$ cat src/rtl/ex_mem_pipe_stage.sv
// EX->MEM pipeline register with valid/ready handshake, optional one-entry skid
// buffer (registered in_ready) and flush that squashes held entries and the input.
module ex_mem_pipe_stage #(
  parameter int unsigned DATA_W     = 32,
  parameter int unsigned REG_ADDR_W = 5,
  parameter int unsigned TARGET_W   = 8,
  parameter int unsigned SKID       = 1
) (
  input  logic                  clk,
  input  logic                  reset,
  input  logic                  flush,
  input  logic                  in_valid,
  output logic                  in_ready,
  input  logic                  in_reg_write,
  input  logic                  in_mem_to_reg,
  input  logic                  in_mem_write,
  input  logic                  in_mem_read,
  input  logic                  in_branch_taken,
  input  logic [DATA_W-1:0]     in_alu_result,
  input  logic [DATA_W-1:0]     in_write_data,
  input  logic [REG_ADDR_W-1:0] in_write_reg,
  input  logic [DATA_W-1:0]     in_branch_target,
  output logic                  out_valid,
  input  logic                  out_ready,
  output logic                  out_reg_write,
  output logic                  out_mem_to_reg,
  output logic                  out_mem_write,
  output logic                  out_mem_read,
  output logic                  out_branch_taken,
  output logic [DATA_W-1:0]     out_alu_result,
  output logic [DATA_W-1:0]     out_write_data,
  output logic [REG_ADDR_W-1:0] out_write_reg,
  output logic [TARGET_W-1:0]   out_branch_target,
  output logic                  out_skid_full
);

  typedef struct packed {
    logic                  reg_write;
    logic                  mem_to_reg;
    logic                  mem_write;
    logic                  mem_read;
    logic                  branch_taken;
    logic [DATA_W-1:0]     alu_result;
    logic [DATA_W-1:0]     write_data;
    logic [REG_ADDR_W-1:0] write_reg;
    logic [TARGET_W-1:0]   branch_target;
  } entry_t;

  typedef enum logic [1:0] {EMPTY, ONE, TWO} state_e;

  state_e state_q, state_d;
  entry_t main_q, main_d;
  entry_t skid_q, skid_d;
  entry_t in_entry;
  logic   accept;
  logic   pop;
  logic   unused_target_hi;

  // Only the low TARGET_W bits of the target are carried downstream.
  assign unused_target_hi = ^in_branch_target;

  assign in_entry = '{
    reg_write:     in_reg_write,
    mem_to_reg:    in_mem_to_reg,
    mem_write:     in_mem_write,
    mem_read:      in_mem_read,
    branch_taken:  in_branch_taken,
    alu_result:    in_alu_result,
    write_data:    in_write_data,
    write_reg:     in_write_reg,
    branch_target: in_branch_target[TARGET_W-1:0]
  };

  assign out_valid = (state_q != EMPTY);
  assign in_ready  = (SKID != 0) ? (~reset & (state_q != TWO))
                                 : (~reset & (~out_valid | out_ready));
  assign accept    = in_valid & in_ready & ~flush;
  assign pop       = out_valid & out_ready;

  always_comb begin
    state_d = state_q;
    main_d  = main_q;
    skid_d  = skid_q;
    if (flush) begin
      state_d = EMPTY;
    end else begin
      unique case (state_q)
        EMPTY: begin
          if (accept) begin
            state_d = ONE;
            main_d  = in_entry;
          end
        end
        ONE: begin
          if (accept && pop) begin
            main_d = in_entry;
          end else if (accept) begin
            // Only reachable with SKID!=0: without a skid, in_ready requires a pop.
            state_d = TWO;
            skid_d  = in_entry;
          end else if (pop) begin
            state_d = EMPTY;
          end
        end
        TWO: begin
          if (pop) begin
            state_d = ONE;
            main_d  = skid_q;
          end
        end
        default: state_d = EMPTY;
      endcase
    end
  end

  always_ff @(posedge clk) begin
    if (reset) begin
      state_q <= EMPTY;
      main_q  <= '0;
      skid_q  <= '0;
    end else begin
      state_q <= state_d;
      main_q  <= main_d;
      skid_q  <= skid_d;
    end
  end

  assign out_reg_write     = out_valid & main_q.reg_write;
  assign out_mem_to_reg    = main_q.mem_to_reg;
  assign out_mem_write     = out_valid & main_q.mem_write;
  assign out_mem_read      = out_valid & main_q.mem_read;
  assign out_branch_taken  = out_valid & main_q.branch_taken;
  assign out_alu_result    = main_q.alu_result;
  assign out_write_data    = main_q.write_data;
  assign out_write_reg     = main_q.write_reg;
  assign out_branch_target = main_q.branch_target;
  assign out_skid_full     = (SKID != 0) && (state_q == TWO);

endmodule

$ cat config.mk
export PLATFORM = asap7
export DESIGN_NAME = ex_mem_pipe_stage
export DESIGN_NICKNAME = d
export VERILOG_FILES = /design/src/rtl/ex_mem_pipe_stage.sv
export SDC_FILE = /design/constraint.sdc
export NUM_CORES = 1
export LEC_CHECK = 0
export ABC_AREA = 1
export ABC_CLOCK_PERIOD_IN_PS = 1010
export BUFFER_PORTS_ARGS = -buffer_cell BUFx2_ASAP7_75t_R
export CAP_MARGIN = 30
export CORE_MARGIN = 0.5
export CORE_UTILIZATION = 45
export CORNER = WC
export DETAILED_ROUTE_END_ITERATION = 7
export GPL_ROUTABILITY_DRIVEN = 1
export PLACE_DENSITY_LB_ADDON = 0.15
export SYNTH_ARGS = -nofsm -noshare
export SYNTH_HDL_FRONTEND = slang
export SYNTH_SLANG_ARGS = --single-unit
$ cat constraint.sdc
# times in ps, capacitances in fF
create_clock -name clk -period 1010 [get_ports clk]
set_input_delay 202 -clock clk [delete_from_list [all_inputs] [get_ports clk]]
set_output_delay 202 -clock clk [all_outputs]
set_load 2 [all_outputs]
==> results by stage <==
GRT:
- The via count of the first global-routing pass is 7651.
- The pin count of the biggest net entering global routing is 80.
- In the global route stage, overall resource usage came out at 0.08878.
- The first global-routing pass estimated 3.744 mm of wire.
- The total overflow reported by the global router is 0.

Place:
- The detailed-placement wirelength estimate is 1.501 mm.
- At the end of routability-driven placement, the weighted congestion stood at 0.5291.
- The setup slack after placement is 237.7 ps.
- The number of port buffers is 171.

Pwr:
- IR analysis of the VDD net gives a maximum drop of 1052 uV.
- The power density of the placed cells is 2362 mW/mm^2.
- The static leakage is 1811 nW.

Run status:
- The run finished with clean final reports.

Drt:
- The iteration count of the initial detailed-routing pass is 4.
- The per-cell via count in the routed design is 6.938.
- For this block, the initial DRC count from the detailed router was 124.
- The wire length per cell after detailed routing is 1.941 um.
- The total routed wire length on the M2 layer is 941 um.
- The residual antenna-violating net count after detailed routing is 0.
- The detailed-routed wire length on M4 is 192 um.
- The count of unresolved DRC violations after routing is 0.
- After detailed routing, the M3 layer carries 1.090 mm of wire.
- The final route contains 8332 vias.
- The final wirelength is 2.331 mm.

Logic synthesis:
- In the post-synthesis netlist, the biggest area contributors are DFFHQNx1 (36%), AOI21x1 (15%), NAND3x1 (10%).
- In the synthesized netlist, the number of instances is 1022.
- The post-synthesis area per instance is 0.1298 um^2.
- The share of synthesized registers carrying an async set or reset is 0.
- After synthesis, the most frequently instantiated cells are AOI21x1 (167), DFFHQNx1 (166), BUFx2 (134).
- The most frequently used cell type in the post-synthesis netlist is AOI21x1.
- The largest total area in the synthesized netlist belongs to DFFHQNx1.
- In this run, synthesis produced a sequential element count of 166.
- In this run the cell area of the synthesized design comes to 132.7 um^2.
- The sequential area share after synthesis is 0.3649.
- The number of warnings issued by yosys is 1.
- The net count of the mapped netlist is 1133.
- The predominant post-synthesis flop cell is DFFHQNx1.
- Of the post-synthesis cell area, the dominant cell type holds 0.3649.
- After synthesis, the netlist uses 17 different library cells.

Clock tree:
- The tree is rooted in a BUFx4.
- After clock tree synthesis, the clock-pin slew on the worst setup and hold paths is 25 ps.
- The clock buffer count from CTS is 17.
- The clock sink count is 166.
- The number of buffers inserted for hold repair after clock tree synthesis is 0.
- No sink is reached through more buffers than the 2 on the longest clock path.
- The number of levels in the clock H-tree is 4.
- In this run the post-CTS setup repair buffer count came out at 0.
- Gates resized during post-CTS repair numbered 0.
- The worst-skew pair later-pin latency is 126 ps.
- TritonCTS built the clock tree.

Timing:
- The final count of negative-setup-slack endpoints is 0.
- Timing would allow up to 1299 MHz.
- The transition time of the tightest slew-check pin is 249.6 ps.
- Of the available clock period, the critical path in the final layout requires 0.7621.
- The final count of hold timing violations was 0.
- On the final layout, the worst clock skew is 8.874 ps.
- The worst pin sits at a relative slew slack of 0.2200.
- After layout, the worst setup slack is 240.3 ps.
- In the final timing run, aggregate negative setup slack is 0 ps.
- The minimum clock period is 769.7 ps.
- Setup repair after global routing left no endpoint under its margin.
- The number of slew-limit violations in the final report came to 0.

Finish:
- The layout overhead on the synthesized area is 8.155%.
- 0 antenna diodes ended up in the layout.
- The number of nets in the final layout is 1173.
- Of the cells placed in the final design, the portion with a size suffix greater than 1 is 0.2921.
- The number of flip-flops under the largest register name is 82.
- Ranked by flip-flop count, first place goes to skid_q.

Critical path:
- The data arrival time of the worst path is 568 ps.
- The largest individual stage delay along the critical path comes from the cell DFFHQNx1.
- The nature of the critical path endpoint is an output pin.
- The startpoint kind of the worst setup timing path is a flip-flop.
- The critical path goes through NAND2x1 > BUFx5 > INVx1 > NOR2x1 > BUFx2.
- For the worst setup path, the data required time is 808 ps.
- The type of the worst setup path is flip-flop to output pin.
- The worst-path maximum fanout is 79.
- On the worst path, the slowest cell contributes a delay of 120 ps.

Floorplanning:
- The area of the core is 291.2 um^2.
- In this run the core area contains 63 standard-cell rows.
- The area enclosed by the die boundary is 330.1 um^2.
- The I/O pin count is 196.
- The die is 18.17 um wide.
- The initial cell density of the core is 0.4556.
- The height of the chip is 18.17 um.

Job:
- Max-cap violations in this run came to 0.

Min path:
- The path class of the tightest hold or removal check is flip-flop to flip-flop.
-- final timing paths --
kind | from | to | slack [ps] | cells past startpoint
max | state_q[0] | in_ready | 240 | 5
max reg2reg | state_q[0] | out_write_data[28] | 395 | 7
min | out_write_data[7] | out_write_data[7] | 92 | 3
min reg2reg | out_write_data[7] | out_write_data[7] | 92 | 3
-- logic make-up after synthesis --
| logic type | count (synthesis) | share of synthesized area |
|---|---|---|
| AOI/OAI and AO/OA | 417 | 0.3395 |
| buffers and inverters | 257 | 0.1276 |
| DFF | 166 | 0.3649 |
| and+or+nand+nor | 182 | 0.1680 |
-- per-stage QoR --
stage / util / hold WS (ps) / cell area (um^2) / instances / total power, W
detailed placement: 0.4731 / 92.80 / 137.8 / 1169 / 0.0001992
global placement: 0.4731 / 91.98 / 137.8 / 1169 / 0.0001992
finish: 0.4928 / 92.10 / 143.5 / 1201 / 0.0003389
global route: 0.4928 / 94.80 / 143.5 / 1201 / 0.0003478
CTS: 0.4928 / 93.00 / 143.5 / 1201 / 0.0003416
floorplan: - / 90.66 / 132.7 / 1022 / 0.0001920
-- worst max-delay path, delay by kind of cell, from the launching register on --
| kind | cells | cell delay (ps) |
|---|---|---|
| AND/OR/NAND/NOR | 2 | 71 |
| flip-flops | 1 | 120 |
| buffers and inverters | 3 | 224 |
-- cells in the final DEF, fill, tap and decap left out --
cell type,count
AND2x2,5
AO21x1,82
AOI21x1,167
BUFx10,18
BUFx2,178
BUFx24,2
BUFx3,2
BUFx4,1
BUFx4f,3
BUFx5,10
BUFx6f,1
BUFx8,1
DFFHQNx1,166
INVx1,88
INVx3,1
INVx5,5
NAND2x1,3
NAND2x2,2
NAND3x1,83
NOR2x1,88
NOR3x2,1
OA211x2,1
OA21x2,83
OAI21x1,84
-- cell type report --
class                   count  area (um^2)
well taps                 126        3.674
clock inverters             6       0.5832
repair buffers            190        14.49
fillers                  1550        147.7
multi-input cells         599        67.33
flip-flops and latches    166        48.41
clock buffers              26        5.147
inverters                  88        3.849
-- metal layers --
metal,vias to the layer above,track usage
M7,-,0
M6,0,0
M5,2,0.03118
M4,121,0.03136
M3,354,0.1714
M2,4454,0.2023
M1,3401,-
-- report_power, final --
group / switching [W] / leakage, nW / internal [W]
registers: 0.000000859 / 420 / 0.000157
logic: 0.0000209 / 1280 / 0.0000126
clock network: 0.0000604 / 115 / 0.0000850
(Power assumes the default switching activity.)
